`src/rtl/serial_arith_pkg.sv`:
```
// Shared definitions for the digit-serial add/sub datapath: FSM encodings,
// mode constants and counter sizing.
package serial_arith_pkg;

   typedef enum logic [1:0] {
      ST_IDLE = 2'd0,
      ST_RUN  = 2'd1,
      ST_DONE = 2'd2
   } state_t;

   localparam logic MODE_ADD = 1'b0;
   localparam logic MODE_SUB = 1'b1;

   // Digit counter width; never below one bit so N=1 still has a legal counter.
   function automatic int unsigned cnt_width(input int unsigned width,
                                             input int unsigned digit);
      int unsigned n;
      n = width / digit;
      return (n <= 1) ? 1 : $clog2(n);
   endfunction

endpackage

```
`src/rtl/digit_adder.sv`:
```
// DIGIT-bit combinational ripple adder; also exposes the carry into the digit
// MSB so the caller can derive two's-complement overflow.
module digit_adder #(
   parameter int unsigned DIGIT = 2
) (
   input  logic [DIGIT-1:0] a,
   input  logic [DIGIT-1:0] b,
   input  logic             cin,
   output logic [DIGIT-1:0] sum,
   output logic             cout,
   output logic             c_msb_in
);

   logic [DIGIT:0] c;

   assign c[0] = cin;

   for (genvar i = 0; i < DIGIT; i++) begin : g_fa
      assign sum[i]   = a[i] ^ b[i] ^ c[i];
      assign c[i + 1] = (a[i] & b[i]) | (c[i] & (a[i] ^ b[i]));
   end

   assign cout     = c[DIGIT];
   assign c_msb_in = c[DIGIT-1];

endmodule

```
`src/rtl/serial_add_sub.sv`:
```
// Digit-serial WIDTH-bit adder/subtractor: DIGIT bits per cycle, start/busy/done
// handshake, carry and signed-overflow flags.
module serial_add_sub
   import serial_arith_pkg::*;
#(
   parameter int unsigned WIDTH = 8,
   parameter int unsigned DIGIT = 2
) (
   input  logic             clk,
   input  logic             rst_n,
   input  logic             start,
   input  logic             mode,
   input  logic [WIDTH-1:0] a,
   input  logic [WIDTH-1:0] b,
   input  logic             cin,
   output logic             busy,
   output logic             done,
   output logic [WIDTH-1:0] result,
   output logic             cout,
   output logic             overflow
);

   localparam int unsigned N  = WIDTH / DIGIT;
   localparam int unsigned CW = cnt_width(WIDTH, DIGIT);

   state_t           state_q, state_d;
   logic [WIDTH-1:0] opa_q, opa_d, opb_q, opb_d, acc_q, acc_d;
   logic [WIDTH-1:0] result_q, result_d;
   logic             carry_q, carry_d, cout_q, cout_d, ovf_q, ovf_d;
   logic [CW-1:0]    cnt_q, cnt_d;

   logic [DIGIT-1:0]       dsum;
   logic                   dcout, dc_msb_in;
   logic [WIDTH+DIGIT-1:0] acc_cat;
   logic [WIDTH-1:0]       acc_shift;
   logic                   last;

   digit_adder #(
      .DIGIT(DIGIT)
   ) u_digit_adder (
      .a       (opa_q[DIGIT-1:0]),
      .b       (opb_q[DIGIT-1:0]),
      .cin     (carry_q),
      .sum     (dsum),
      .cout    (dcout),
      .c_msb_in(dc_msb_in)
   );

   // New digit enters at the MSB end; after N digits the LSB digit sits at bit 0.
   assign acc_cat   = {dsum, acc_q};
   assign acc_shift = WIDTH'(acc_cat >> DIGIT);
   assign last      = (cnt_q == CW'(N - 1));

   always_comb begin
      state_d  = state_q;
      opa_d    = opa_q;
      opb_d    = opb_q;
      acc_d    = acc_q;
      carry_d  = carry_q;
      cnt_d    = cnt_q;
      result_d = result_q;
      cout_d   = cout_q;
      ovf_d    = ovf_q;

      unique case (state_q)
         ST_IDLE, ST_DONE: begin
            state_d = ST_IDLE;
            if (start) begin
               // Subtract as a + ~b + ~borrow.
               opa_d   = a;
               opb_d   = (mode == MODE_SUB) ? ~b : b;
               carry_d = (mode == MODE_SUB) ? ~cin : cin;
               acc_d   = '0;
               cnt_d   = '0;
               state_d = ST_RUN;
            end
         end
         ST_RUN: begin
            opa_d   = opa_q >> DIGIT;
            opb_d   = opb_q >> DIGIT;
            acc_d   = acc_shift;
            carry_d = dcout;
            cnt_d   = cnt_q + CW'(1);
            if (last) begin
               result_d = acc_shift;
               cout_d   = dcout;
               ovf_d    = dc_msb_in ^ dcout;
               state_d  = ST_DONE;
            end
         end
         default: state_d = ST_IDLE;
      endcase
   end

   always_ff @(posedge clk) begin
      if (!rst_n) begin
         state_q  <= ST_IDLE;
         opa_q    <= '0;
         opb_q    <= '0;
         acc_q    <= '0;
         carry_q  <= 1'b0;
         cnt_q    <= '0;
         result_q <= '0;
         cout_q   <= 1'b0;
         ovf_q    <= 1'b0;
      end else begin
         state_q  <= state_d;
         opa_q    <= opa_d;
         opb_q    <= opb_d;
         acc_q    <= acc_d;
         carry_q  <= carry_d;
         cnt_q    <= cnt_d;
         result_q <= result_d;
         cout_q   <= cout_d;
         ovf_q    <= ovf_d;
      end
   end

   assign busy     = (state_q == ST_RUN);
   assign done     = (state_q == ST_DONE);
   assign result   = result_q;
   assign cout     = cout_q;
   assign overflow = ovf_q;

endmodule
```
`config.mk`:
```
export PLATFORM = ihp-sg13g2
export DESIGN_NAME = serial_add_sub
export DESIGN_NICKNAME = d
export VERILOG_FILES = /design/src/rtl/serial_arith_pkg.sv /design/src/rtl/digit_adder.sv /design/src/rtl/serial_add_sub.sv
export SDC_FILE = /design/constraint.sdc
export NUM_CORES = 1
export LEC_CHECK = 0
export BUFFER_PORTS_ARGS = -buffer_cell sg13g2_buf_4
export CORE_ASPECT_RATIO = 0.7
export CORE_MARGIN = 17
export CORE_UTILIZATION = 50
export CTS_CLUSTER_DIAMETER = 50
export DETAILED_ROUTE_END_ITERATION = 12
export PLACE_DENSITY = 0.71
export SETUP_SLACK_MARGIN = 0.3
export SYNTH_ARGS = -nofsm -noshare
export SYNTH_HDL_FRONTEND = slang
export SYNTH_SLANG_ARGS = --single-unit
```
`constraint.sdc`:
```
create_clock -name clk -period 2.15 [get_ports clk]
set_input_delay 0 -clock clk [delete_from_list [all_inputs] [get_ports clk]]
set_output_delay 0 -clock clk [all_outputs]
set_load 0.05 [all_outputs]
```
Word level (Yosys, flattened, before mapping):

Cells that the tools add are included.

* output and inout port bits: 12
* input port bits: 21
* logic and storage cells: 48
* register bits after elaboration: 39

* eq/ne operators: 5
* reduce and logical (&&, ||, !) cells: 5
* bitwise logic cells: 13
* muxes and demuxes: 15
* add/subtract/negate cells: 1

Operators with widths (count)
* case mux 8 bit (2 select lines): 3
* 2-to-1 mux 8 bit: 4
* inverter 8 bit: 1
* case mux 2 bit (2 select lines): 2
* XOR 1 bit: 5
* bitwise AND 1 bit: 4
* equality test 2 bit (second input constant): 2
* 2-to-1 mux 2 bit: 2
* AND reduction 2 bit: 2
* 2-to-1 mux 1 bit: 3
* adder 2 x 1 -> 2 bit (second input constant): 1
* equality test 2 x 1 -> 1 bit (second input constant): 1
* zero test 2 bit: 1
* != test 2 x 1 -> 1 bit (second input constant): 1
* != test 2 bit (second input constant): 1
* bitwise OR 1 bit: 2
* case mux 1 bit (2 select lines): 1
* nonzero test 2 bit: 1
* OR reduction 2 bit: 1
* inverter 1 bit: 1

Logic depth before layout (Yosys ltp):

Gate-level depths: netlist of the first run.

* word-level depth: 6
* gate-level depth with buffers: 6
* depth with buffers taken out: 5

Cells and area by module:

A second synthesis of the first run with hierarchy kept.

* cell total of the unflattened synthesis: 194
* area, all modules: 3524.9 sq um

Modules (own cells, without submodules)
* serial_add_sub: seq. area each 1812.6 sq um, cells an instance 184, area each 3403.3 sq um, times used 1
* digit_adder: seq. area each 0.0 sq um, cells an instance 10, area each 121.6 sq um, times used 1

Least setup slack after synthesis of the first run:

OpenSTA, ideal clock, no wires.

* kind: reg2reg
* from: register state_q[0]
* to: register opb_q[5]
* setup time: 129 ps
* path buffers: 1
* data required time: 2021 ps
* path slack: 1330 ps
* arrival time: 691 ps
* clock period less this slack: 820 ps
* cell stages (with the launch flop): 6
* cell sequence: dfrbpq_1 > nand2b_2 > inv_2 > buf_2 > a22oi_1 > a21oi_1

* elaborated cells between the ends (all ways): 8
* classes of those cells: eq/ne: 3; mux: 1; reduce/logical: 4

RTL lines
* start: declaration: RTL line serial_add_sub.sv:26 `state_t state_q, state_d;`
* start signal: assignment: RTL line serial_add_sub.sv:107 `state_q <= state_d;`
* equality test 2 x 1 -> 1 bit *
* named net busy: RTL line serial_add_sub.sv:16 `output logic busy,`
* nonzero test 2 bit (no source line)
* AND reduction 2 bit (no source line)
* end signal: assignment: RTL line serial_add_sub.sv:109 `opb_q <= opb_d;`
* end: declaration: RTL line serial_add_sub.sv:27 `logic [WIDTH-1:0] opa_q, opa_d, opb_q, opb_d, acc_q, acc_d;`

The timed path passes the listed nets; every way through them passes the cells marked *.
A chain may end at the register's enable or synchronous reset.

Worst setup path after layout of the first run:

* from: register state_q[0]
* to: register opb_q[4]

* word-level cells in the longest chain between the ends: 4
* elaborated cells between the ends (all ways): 8
* classes of those cells: eq/ne: 3; mux: 1; reduce/logical: 4

Ends and longest elaborated chain
* equality test 2 bit or zero test 2 bit (tied branches): RTL line serial_add_sub.sv:65 `unique case (state_q)`
* OR reduction 2 bit: RTL line serial_add_sub.sv:65
* != test 2 bit (no source line) or nonzero test 2 bit (tied branches)
* AND reduction 2 bit (no source line)

Several ways; a longest one is shown, not always the timed one.

==> results of run 1 <==
-- final timing paths --
kind / start / to / slack [ns] / cells past startpoint
worst max register to register: state_q[0]$_SDFFE_PN0P_ / opb_q[4]$_SDFFE_PN0P_ / 0.85 / 7
worst max-delay path: state_q[0]$_SDFFE_PN0P_ / opb_q[4]$_SDFFE_PN0P_ / 0.85 / 7
worst min register to register: opa_q[4]$_SDFFE_PN0P_ / opa_q[4]$_SDFFE_PN0P_ / 0.30 / 2
worst min-delay path: b[6] / opb_q[6]$_SDFFE_PN0P_ / 0.03 / 4
-- metrics by stage --
| stage | setup slack (ns) | instances | total power, W |
|---|---|---|---|
| after floorplan | 1.330 | 216 | 0.001082 |
| after detailed placement | 0.8615 | 252 | 0.001120 |
| after global routing | 0.7038 | 273 | 0.001485 |
| after global placement | 0.9354 | 252 | 0.001117 |
| after CTS | 0.8441 | 273 | 0.001440 |
| final | 0.8487 | 273 | 0.001431 |
-- worst max-delay path, cell delays in order (launching register included) --
cell	delay, ns
dfrbpq_1	0.22
nand2b_2	0.15
inv_2	0.11
buf_1	0.14
buf_1	0.17
buf_1	0.19
a22oi_1	0.11
a21oi_1	0.08
-- synth_stat cells (2+ instances only) --
library cell | number | area [um2]
a21oi_1 | 14 | 127.0
a21oi_2 | 10 | 145.2
a22oi_1 | 21 | 227.8
buf_1 | 5 | 36.29
buf_2 | 5 | 45.36
buf_8 | 2 | 47.17
dfrbpq_1 | 37 | 1813
inv_1 | 2 | 10.89
nand2_1 | 15 | 108.9
nand2_2 | 12 | 130.6
nand3_1 | 3 | 27.22
nor2_1 | 12 | 87.09
nor2_2 | 2 | 21.77
nor3_1 | 2 | 18.14
o21ai_1 | 13 | 117.9
xnor2_1 | 3 | 43.55
xor2_1 | 10 | 145.2
-- cell type report --
| type | instances | share of cell area |
|---|---|---|
| multi-input combinational | 126 | 0.3056 |
| clock buffer | 9 | 0.03043 |
| sequential | 37 | 0.4222 |
| tie | 37 | 0.06255 |
| inverter | 3 | 0.004227 |
| timing repair buffer | 58 | 0.1712 |
| clock inverter | 3 | 0.003804 |
-- report_power, final --
part | total (W) | switching (W) | internal (W)
logic | 0.000141 | 0.0000775 | 0.0000634
registers | 0.000980 | 0.0000144 | 0.000966
clock network | 0.000310 | 0.000153 | 0.000157
-- sequential cells by signal (all words and copies together) (netlist names) --
signal,cells
opa_q,8
opb_q,8
cnt_q,2
carry_q,1
result,8
cout,1
state_q,2
acc_q,6
overflow,1
-- per-layer routing --
metal / part of all wire / vias up
Metal1: - / 803
Metal2: 0.56 / 632
Metal3: 0.43 / 8
Metal4: 0.0078 / 0
Metal5: 0 / -
-- cells by family after synthesis --
kind of cell,share of synthesized area
AO/OA/AOI/OAI,0.1959
XOR/XNOR,0.05731
flip-flops,0.5505
AND/OR/NAND/NOR,0.1394
buffers and inverters,0.04905
other,0.002204
multiplexers,0.005511
==> run metrics, run 1 <==
final core occ 0.6924; Die Ht between 100 and 150 um; fill cell count 320; Most used DFF post-synth dfrbpq_1; max-cap viol count 0; Antenna Cells 0; initial drt markers 91; via count 1,443; Mapped Area around 3300 um2; largest net degree at the start of global routing 9; count of cell types in the netlist 29; TNS Setup 0 ns; Rows 17; Post-Synthesis Cells 180; register cell area after layout 1813 um2; Synth Register Bits 37; hold crit path type in -> reg; PortBufs 32; maximum root-to-sink buffer count 2; Vias/cell between 5 and 6; Setup-failing EPs final 0; vias in the first global route 1,589; synthesized area per cell between 15 and 20 um2; Final Net Count just under 300; Final min period ~1.3 ns; die area 13,350 um2; drt drc 0; leakage around 140 nW; IO Pins 33; router iterations before antenna repair 4; commonest non-fill, non-tap cell in the layout buf_4; share of layout cells above drive strength 1 0.2491; max-fanout violation count 0; overall routing resource usage 0.06285; power per cell area 333.3 nW/um2; root buf cell buf_4; hpwl dp between 4000 and 5000 um; initial antenna violation count 0; CP arrival about 1.4 ns; Ys Warns 1; period utilization 0.6053; Worst-Skew Late Latency 0.22 ns; area of the multi-input gates 1312 um2; # hold bufs at CTS 9; CP Class reg -> reg; hold_ws approximately 0.026 ns; starting density of the core 0.5312; H-tree levels 3; Post-DRT Antenna Nets 0; Placed Instance Area around 4000 um2; Metal2 WL between 3000 and 4000 um; first-pass GRT wire length between 9000 and 10,000 um; Final Hold Vio Count 0; post-route design area between 4000 and 5000 um2; WL Metal4 roughly 44 um; area grow syn2layout 30.36%; final wirelength roughly 5600 um; unrepaired setup endpoints after global routing false; Final Max Slew Viols 0; setup bufs post-CTS 0; TritonCTS clock tree built; Core Area 6200 um2; critical path required time 2.24 ns; status finished, final reports clean; busiest grt layer Metal2; grt Metal4 use 0; PostCTS Resize Cnt 0; Die X-Extent about 130 um; Max VDD drop 2.359 mV; critical path peak fanout 8; global route total overflow 0; commonest non-fill, non-tap cells in the layout buf_4 (41), dfrbpq_1 (37), tiehi (37); Slew HR 0.8946; clk_skew between 0.004 and 0.005 ns; sequential fraction of the synthesis area 0.5505; RD Place Congestion 0.4673; WL/cell between 20 and 25 um; clock slew seen by the registers of the worst setup and hold paths ~0.04 ns; crit path capture type flop; Max Clk Rate just under 800 MHz; Metal3 wire length approximately 2400 um; Metal2 Use GR 0.1591; Worst-Margin Slew approximately 0.26 ns; Sink Count 37; crit start category flop; grt Metal3 use 0.09995; num tapcells 0; cts bufs inserted 9
No activity file was read; power rests on OpenSTA's default activity.
==> inputs of run 2 (changes only) <==
--- a/config.mk
+++ b/config.mk
@@ -11,7 +11,7 @@
 export CORE_UTILIZATION = 50
 export CTS_CLUSTER_DIAMETER = 50
 export DETAILED_ROUTE_END_ITERATION = 12
-export PLACE_DENSITY = 0.71
+export PLACE_DENSITY = 0.74
 export SETUP_SLACK_MARGIN = 0.3
 export SYNTH_ARGS = -nofsm -noshare
 export SYNTH_HDL_FRONTEND = slang
==> constraint.sdc (replaced) <==
create_clock -name clk -period 1.1 [get_ports clk]
set_input_delay 0 -clock clk [delete_from_list [all_inputs] [get_ports clk]]
set_output_delay 0 -clock clk [all_outputs]
set_load 0.05 [all_outputs]
==> run 2 against run 1 <==
  * Sequential power rose by 96%
  * Global-route usage rose by 0.14 points
  * Clock skew rose by 0.0062 ns
  * Largest cell class unchanged
  * Die area did not move
  * Non-clock buffer count rose by 22
  * Cell count rose by 9.5%
  * Maximum frequency rose by 41%
  * Via count rose by 12%
  * Critical path depth fell by 1
  * First-iteration DRC count rose by 5.5%
  * Clock-buffer cell count rose by 4
  * Critical path type unchanged
  * Routed wire length rose by 17%
==> run metrics, run 2 (synthesis gave the netlist of run 1 again) <==
WL/cell 22.10 um (+7.2%); Die Ht 101.9 um (unchanged); clk_skew 0.01092 ns (+0.006219 ns); TNS Setup 0 ns (unchanged); commonest non-fill, non-tap cell in the layout buf_4; Metal2 WL 3574 um (+13%); Sink Count 37 (unchanged); Worst-Skew Late Latency 0.23 ns (about the same); Vias/cell 5.385 (+1.9%); clock slew seen by the registers of the worst setup and hold paths 0.04 ns (about the same); hold path endpoint opb_q[6]$_SDFFE_PN0P_; crit path cell chain nand2b_2 > buf_2 > nor2_2 > buf_2 > nand2_2 > a21oi_1; hold path cells 4 (unchanged); P_sw 0.0005421 W (+120%); CP max-delay cell dfrbpq_1; Antenna Cells 0 (unchanged); cell internal pwr 0.002460 W (+110%); final wirelength 6607 um (+17%); RD Place Congestion 0.4770 (+2.1%); power per cell area 621.8 nW/um2 (+87%); WL Metal4 301 um (+580%); R2R cell count 6 (-1); R2R setup slack 0.18 ns (-0.67 ns); Core Area 6200 um2 (unchanged); Die X-Extent 131 um (unchanged); crit start category flop; area of the multi-input gates 1373 um2 (+4.7%); worst r2r src state_q[1]$_SDFFE_PN0P_; root buf cell buf_4; H-tree levels 3 (unchanged); period utilization 0.8386 (+0.2333); hold crit path type in -> reg; Rows 17 (unchanged); CP most frequent cell buf_2; CP Class reg -> reg; Final Net Count 315 (+7.5%); Max VDD drop 5.401 mV (+130%); Clock Power Share 0.223 (+0.006); reg-to-reg endpoint result[0]$_SDFFE_PN0P_; hold wc startpoint b[6]; die area 13,350 um2 (unchanged); CP arrival 1.01 ns (-0.39 ns); share of layout cells above drive strength 1 0.3512 (+0.1021); Power Total 0.003002 W (+110%); Slew HR 0.9144 (+0.01976); Final min period 0.9224 ns (-0.3789 ns); max-cap viol count 0 (unchanged); crit path capture type flop; drt drc 0 (unchanged); overall routing resource usage 0.06428 (+0.001434); Sw Share 0.1806 (+0.009746); global route total overflow 0 (unchanged); initial antenna violation count 0 (unchanged); Worst path max stage delay 0.18 ns (-0.04 ns); combinational power share 0.137 (+0.039); fill cell count 248 (-23%); largest net degree at the start of global routing 9 (unchanged); Worst-Margin Slew 0.2147 ns (-0.04955 ns); first-pass GRT wire length 9748 um (+3.9%); non-filler cells, final 299 (+9.5%); leakage 127.3 nW (-9.9%); Final Hold Vio Count 0 (unchanged); PortBufs 32 (unchanged); maximum root-to-sink buffer count 2 (unchanged); vias in the first global route 1,674 (+5.3%); via count 1,610 (+12%); cts bufs inserted 9 (unchanged); unrepaired setup endpoints after global routing true; commonest non-fill, non-tap cells in the layout buf_4 (41), tiehi (37), dfrbpq_1 (33); Metal3 wire length 2707 um (+12%); num tapcells 0 (unchanged); critical path peak fanout 3 (-5); initial drt markers 96 (+5.5%); router iterations before antenna repair 4 (unchanged); area grow syn2layout 46.61%; Max Clk Rate 1084 MHz (+41%); Post-DRT Antenna Nets 0 (unchanged); starting density of the core 0.5312 (unchanged); Reg power frac 0.640 (-0.045); TritonCTS clock tree built; Final Max Slew Viols 0 (unchanged); status finished, final reports clean; IO Pins 33 (unchanged); hpwl dp 4136 um (-5.0%); max-fanout violation count 0 (unchanged); dpl cells 255 (+1.2%); critical path required time 1.19 ns (-1.05 ns); register cell area after layout 1820 um2 (+0.40%); Setup-failing EPs final 0 (unchanged)
-- run 2: cell types whose count changed in the layout (fill, tap and decap cells not counted), moves of 3 or more --
cell,change
a21oi_1,-6
a21oi_2,+6
buf_1,+7
buf_16,+3
buf_2,+7
buf_8,+9
dfrbpq_1,-4
dfrbpq_2,+4
nand2_1,-6
nand2_2,+6
-- run 2: worst max-delay path by stage --
stage                                  from                endpoint  slack [ns]
finish              state_q[1]$_SDFFE_PN0P_  result[0]$_SDFFE_PN0P_        0.18
global route        state_q[1]$_SDFFE_PN0P_   cnt_q[1]$_SDFFE_PN0P_        0.12
CTS                 state_q[1]$_SDFFE_PN0P_   acc_q[2]$_SDFFE_PN0P_        0.22
detailed placement  state_q[1]$_SDFFE_PN0P_   opa_q[1]$_SDFFE_PN0P_        0.12
global placement    state_q[1]$_SDFFE_PN0P_   opa_q[1]$_SDFFE_PN0P_        0.15
floorplan           state_q[0]$_SDFFE_PN0P_   opb_q[0]$_SDFFE_PN0P_        0.31
-- run 2: per-stage QoR --
| stage | setup WS [ns] | hold slack, ns | utilization | instance area, um2 |
|---|---|---|---|---|
| final | 0.1776 | 0.02404 | 0.7788 | 4828 |
| after global routing | 0.1162 | 0.01207 | 0.7788 | 4828 |
| after global placement | 0.1523 | 0.1777 | 0.6520 | 4042 |
| after floorplan | 0.3077 | 0.08707 | - | 3562 |
| after CTS | 0.2222 | 0.001691 | 0.7334 | 4547 |
| after detailed placement | 0.1169 | 0.1771 | 0.6520 | 4042 |
-- run 2: power groups by stage --
stage	sequential [W]	clock (W)	combinational, W
2_1_floorplan	0.00193	0	0.000187
3_3_place_gp	0.00194	0	0.000259
3_5_place_dp	0.00194	0	0.000262
4_1_cts	0.00192	0.000676	0.000317
5_1_grt	0.00192	0.000735	0.000445
6_report	0.00192	0.000669	0.000411
-- run 2: critical path: cells and delay by family, from the launching register on --
kind | cells | cell delay [ns]
and+or+nand+nor | 3 | 0.30
AOI/OAI and AO/OA | 1 | 0.08
buffers and inverters | 2 | 0.23
DFF | 1 | 0.18
-- run 2: final cells by class --
class,instances,share of cell area
flip-flops and latches,37,0.3769
tie cells,37,0.05562
clock inverters,3,0.003382
repair buffers,80,0.2420
multi-input cells,126,0.2845
inverters,3,0.004510
clock buffers,13,0.03307
-- run 2: routing by layer --
layer   global-route usage  part of all wire  vias to the layer above
Metal1                   -                 -                      852
Metal2              0.1623              0.54                      722
Metal3              0.1026              0.41                       34
Metal4                   0             0.046                        2
Metal5                   0            0.0036                        -
-- run 2: timing repair --
| item | CTS | global route |
|---|---|---|
| pin swaps | 31 | 18 |
| endpoints found under the hold margin | 11 | 1 |
| setup endpoints to repair | 35 | 37 |
| gates resized for setup | 27 | 21 |
| hold buffers | 8 | 1 |
| setup buffers | 11 | 8 |
==> inputs of run 3 (changes only) <==
--- a/config.mk
+++ b/config.mk
@@ -5,13 +5,14 @@
 export SDC_FILE = /design/constraint.sdc
 export NUM_CORES = 1
 export LEC_CHECK = 0
+export ABC_AREA = 1
 export BUFFER_PORTS_ARGS = -buffer_cell sg13g2_buf_4
 export CORE_ASPECT_RATIO = 0.7
 export CORE_MARGIN = 17
 export CORE_UTILIZATION = 50
 export CTS_CLUSTER_DIAMETER = 50
 export DETAILED_ROUTE_END_ITERATION = 12
-export PLACE_DENSITY = 0.74
+export PLACE_DENSITY = 0.71
 export SETUP_SLACK_MARGIN = 0.3
 export SYNTH_ARGS = -nofsm -noshare
 export SYNTH_HDL_FRONTEND = slang
==> constraint.sdc (replaced) <==
create_clock -name clk -period 1 [get_ports clk]
set_input_delay 0 -clock clk [delete_from_list [all_inputs] [get_ports clk]]
set_output_delay 0 -clock clk [all_outputs]
set_load 0.05 [all_outputs]
==> run 3 against run 2 <==
  * Clock skew down 0.0060 ns
  * Combinational power up 23%
  * Die area down 2.4%
  * Non-clock buffer count up 2
  * Total power up 9.7%
  * Routed wire length up 16%
  * Critical path depth up 2
  * Design area up 3.9%
  * Clock-buffer cell count down 4
  * Utilization up 4.3 points
  * Global-route usage up 1.1 points
  * Highest routed layer unchanged
==> run metrics, run 3 <==
status finished, final reports clean; commonest non-fill, non-tap cell in the layout buf_4; crit path capture type flop; Worst-Margin Slew 0.2011 ns (-0.01363 ns); die area 13,030 um2 (-2.4%); crit start category flop; Power Total 0.003293 W (+9.7%); Metal2 WL 3929 um (+9.9%); leakage 119.3 nW (-6.3%); drt drc 0 (unchanged); R2R cell count 8 (+2); share of layout cells above drive strength 1 0.3312 (-0.02000); Sink Count 37 (unchanged); maximum root-to-sink buffer count 2 (unchanged); TritonCTS clock tree built; crit path cell chain inv_2 > nor2_2 > buf_1 > nor2_2 > buf_8 > buf_16 > a221oi_1 > nor2_1; count of cell types in the netlist 23 (-21%); max-fanout violation count 0 (unchanged); leading area contributor after synthesis dfrbpq_1; hold path cells 3 (-1); via count 1,763 (+9.5%); starting density of the core 0.5208 (-0.01037); initial antenna violation count 0 (unchanged); H-tree levels 3 (unchanged); Slew HR 0.9198 (+0.005437); CP Class reg -> reg; sequential fraction of the synthesis area 0.5700 (+0.01944); clk_skew 0.004945 ns (-0.005980 ns); clock slew seen by the registers of the worst setup and hold paths 0.04 ns (about the same); post-synthesis mux area share 0 (-0.005511); Final Hold Vio Count 0 (unchanged); Core Area 6107 um2 (-1.5%); Antenna Cells 0 (unchanged); top-area cell type share of the netlist area 0.5700 (+0.01944); CP arrival 1.08 ns (+0.07 ns); unrepaired setup endpoints after global routing true; power per cell area 656.4 nW/um2 (+5.6%); first-pass GRT wire length 10,440 um (+7.1%); Final Max Slew Viols 0 (unchanged); largest net degree at the start of global routing 9 (unchanged); Ys Warns 1 (unchanged); Vias/cell 5.724 (+6.3%); Post-Synthesis Cells 189 (+5.0%); most frequent cell after synthesis dfrbpq_1; synthesized area per cell 16.83 um2 (-8.0%); busiest grt layer Metal2; CP most frequent cell nor2_2; Post-DRT Antenna Nets 0 (unchanged); Final Net Count 328 (+4.1%); global route total overflow 0 (unchanged); WL/cell 24.80 um (+12%); WL Metal4 514 um (+71%); Final min period 0.9778 ns (+0.05536 ns); period utilization 0.9778 (+0.1392); commonest non-fill, non-tap cells in the layout buf_4 (41), tiehi (37), dfrbpq_1 (36); root buf cell buf_4; Rows 17 (unchanged); RD Place Congestion 0.4729 (-0.86%); Die X-Extent 129.3 um (-1.3%); Max VDD drop 5.703 mV (+5.6%); critical path required time 1.11 ns (-0.08 ns); cts bufs inserted 9 (unchanged); Metal3 wire length 3153 um (+16%); CP max-delay cell dfrbpq_2; initial drt markers 119 (+24%); Worst-Skew Late Latency 0.22 ns (about the same); grt Metal3 use 0.1204 (+0.01783); Max Clk Rate 1023 MHz (-5.7%); final worst slack 0.02221 ns (-0.1554 ns); pre-CTS WS 0.03233 ns (-0.08461 ns); grt Metal4 use 0.001513 (+0.001513); hold crit path type in -> reg; max-cap viol count 0 (unchanged); XOR/XNOR Fraction of Synth Area 0.01369 (-0.04362); synth cell count leaders dfrbpq_1 (37), a21oi_1 (25), nand2_1 (22), o21ai_1 (19); hpwl dp 4621 um (+12%); largest cells by area after synthesis dfrbpq_1 (57%), a21oi_1 (7.1%), o21ai_1 (5.4%); Most used DFF post-synth dfrbpq_1; IO Pins 33 (unchanged); post-synthesis compound-gate area fraction 0.2104 (+0.01441); Synth Register Bits 37 (unchanged); final wirelength 7639 um (+16%); overall routing resource usage 0.07523 (+0.01095); router iterations before antenna repair 4 (unchanged); Simple-Gate Fraction of Synth Area 0.1312 (-0.008201); vias in the first global route 1,690 (+0.96%); Metal2 Use GR 0.1880 (+0.02573); PortBufs 32 (unchanged); Setup-failing EPs final 0 (unchanged); area grow syn2layout 57.73%; num tapcells 0 (unchanged); Mapped Area 3181 um2 (-3.4%); Die Ht 100.7 um (-1.1%); largest family of logic cells by synthesized area compound AO/OA/AOI/OAI gates; critical path peak fanout 8 (+5); Worst path max stage delay 0.19 ns (about the same)
run 3: cell types whose count changed after synthesis, moves of 3 or more:
cell / delta
inv_1: +13
nand2_2: -11
a22oi_1: -6
o21ai_1: +6
nor2b_1: +3
a21o_1: +4
xor2_1: -8
a21oi_2: -10
a21oi_1: +11
inv_2: +3
nand3_1: +5
nand2_1: +7
run 3: path summary, 6_finish.rpt:
| path | startpoint | endpoint | slack [ns] |
|---|---|---|---|
| setup / recovery | state_q[0]$_SDFFE_PN0P_ | opa_q[0]$_SDFFE_PN0P_ | 0.02 |
| hold / removal | a[3] | opa_q[3]$_SDFFE_PN0P_ | 0.03 |
| setup reg to reg | state_q[0]$_SDFFE_PN0P_ | opa_q[0]$_SDFFE_PN0P_ | 0.02 |
| hold reg to reg | opa_q[2]$_SDFFE_PN0P_ | opa_q[2]$_SDFFE_PN0P_ | 0.30 |
run 3: cell families after synthesis:
group | count (synthesis)
and+or+nand+nor | 51
buffers and inverters | 30
AOI/OAI and AO/OA | 67
xor gates and xnor gates | 3
other | 1
DFF | 37
run 3: routing by layer:
metal   vias up  part of all wire
Metal5        -            0.0054
Metal4        4             0.067
Metal3       75              0.41
Metal2      803              0.51
Metal1      881                 -
run 3: stage by stage:
step / hold slack (ns) / TNS [ns] / util / cells / area (um2)
floorplan: 0.1025 / 0 / - / 225 / 3502
global placement: 0.1845 / 0 / 0.6646 / 269 / 4059
detailed placement: 0.1918 / 0 / 0.6646 / 269 / 4059
CTS: 0.006311 / 0 / 0.7775 / 305 / 4748
global route: 0.004355 / -0.4547 / 0.8215 / 308 / 5017
finish: 0.02533 / 0 / 0.8215 / 308 / 5017
run 3: repair_timing:
| item | 4_1_cts | 5_1_grt |
|---|---|---|
| setup endpoints to repair | 39 | 39 |
| setup buffers | 16 | 3 |
| pin swaps | 9 | 10 |
| hold buffers | 8 | 0 |
| endpoints found under the hold margin | 11 | 0 |
| gates resized for setup | 37 | 28 |
run 3: critical path, delay by kind of cell (launching register included):
family	cells	cell delay, ns
AOI/OAI and AO/OA	1	0.14
buffers and inverters	4	0.32
DFF	1	0.19
and+or+nand+nor	3	0.21
run 3: area by class of cell:
type	count	area [um2]
clock inverters	3	16.33
fillers	218	1090
clock buffers	9	130.6
inverters	19	132.5
flip-flops and latches	37	1814
repair buffers	82	1403
multi-input cells	121	1252
tie cells	37	268.5
run 3: power by group:
part / switching, W / internal [W]
registers: 0.0000305 / 0.00208
clock network: 0.000340 / 0.000338
logic: 0.000228 / 0.000278
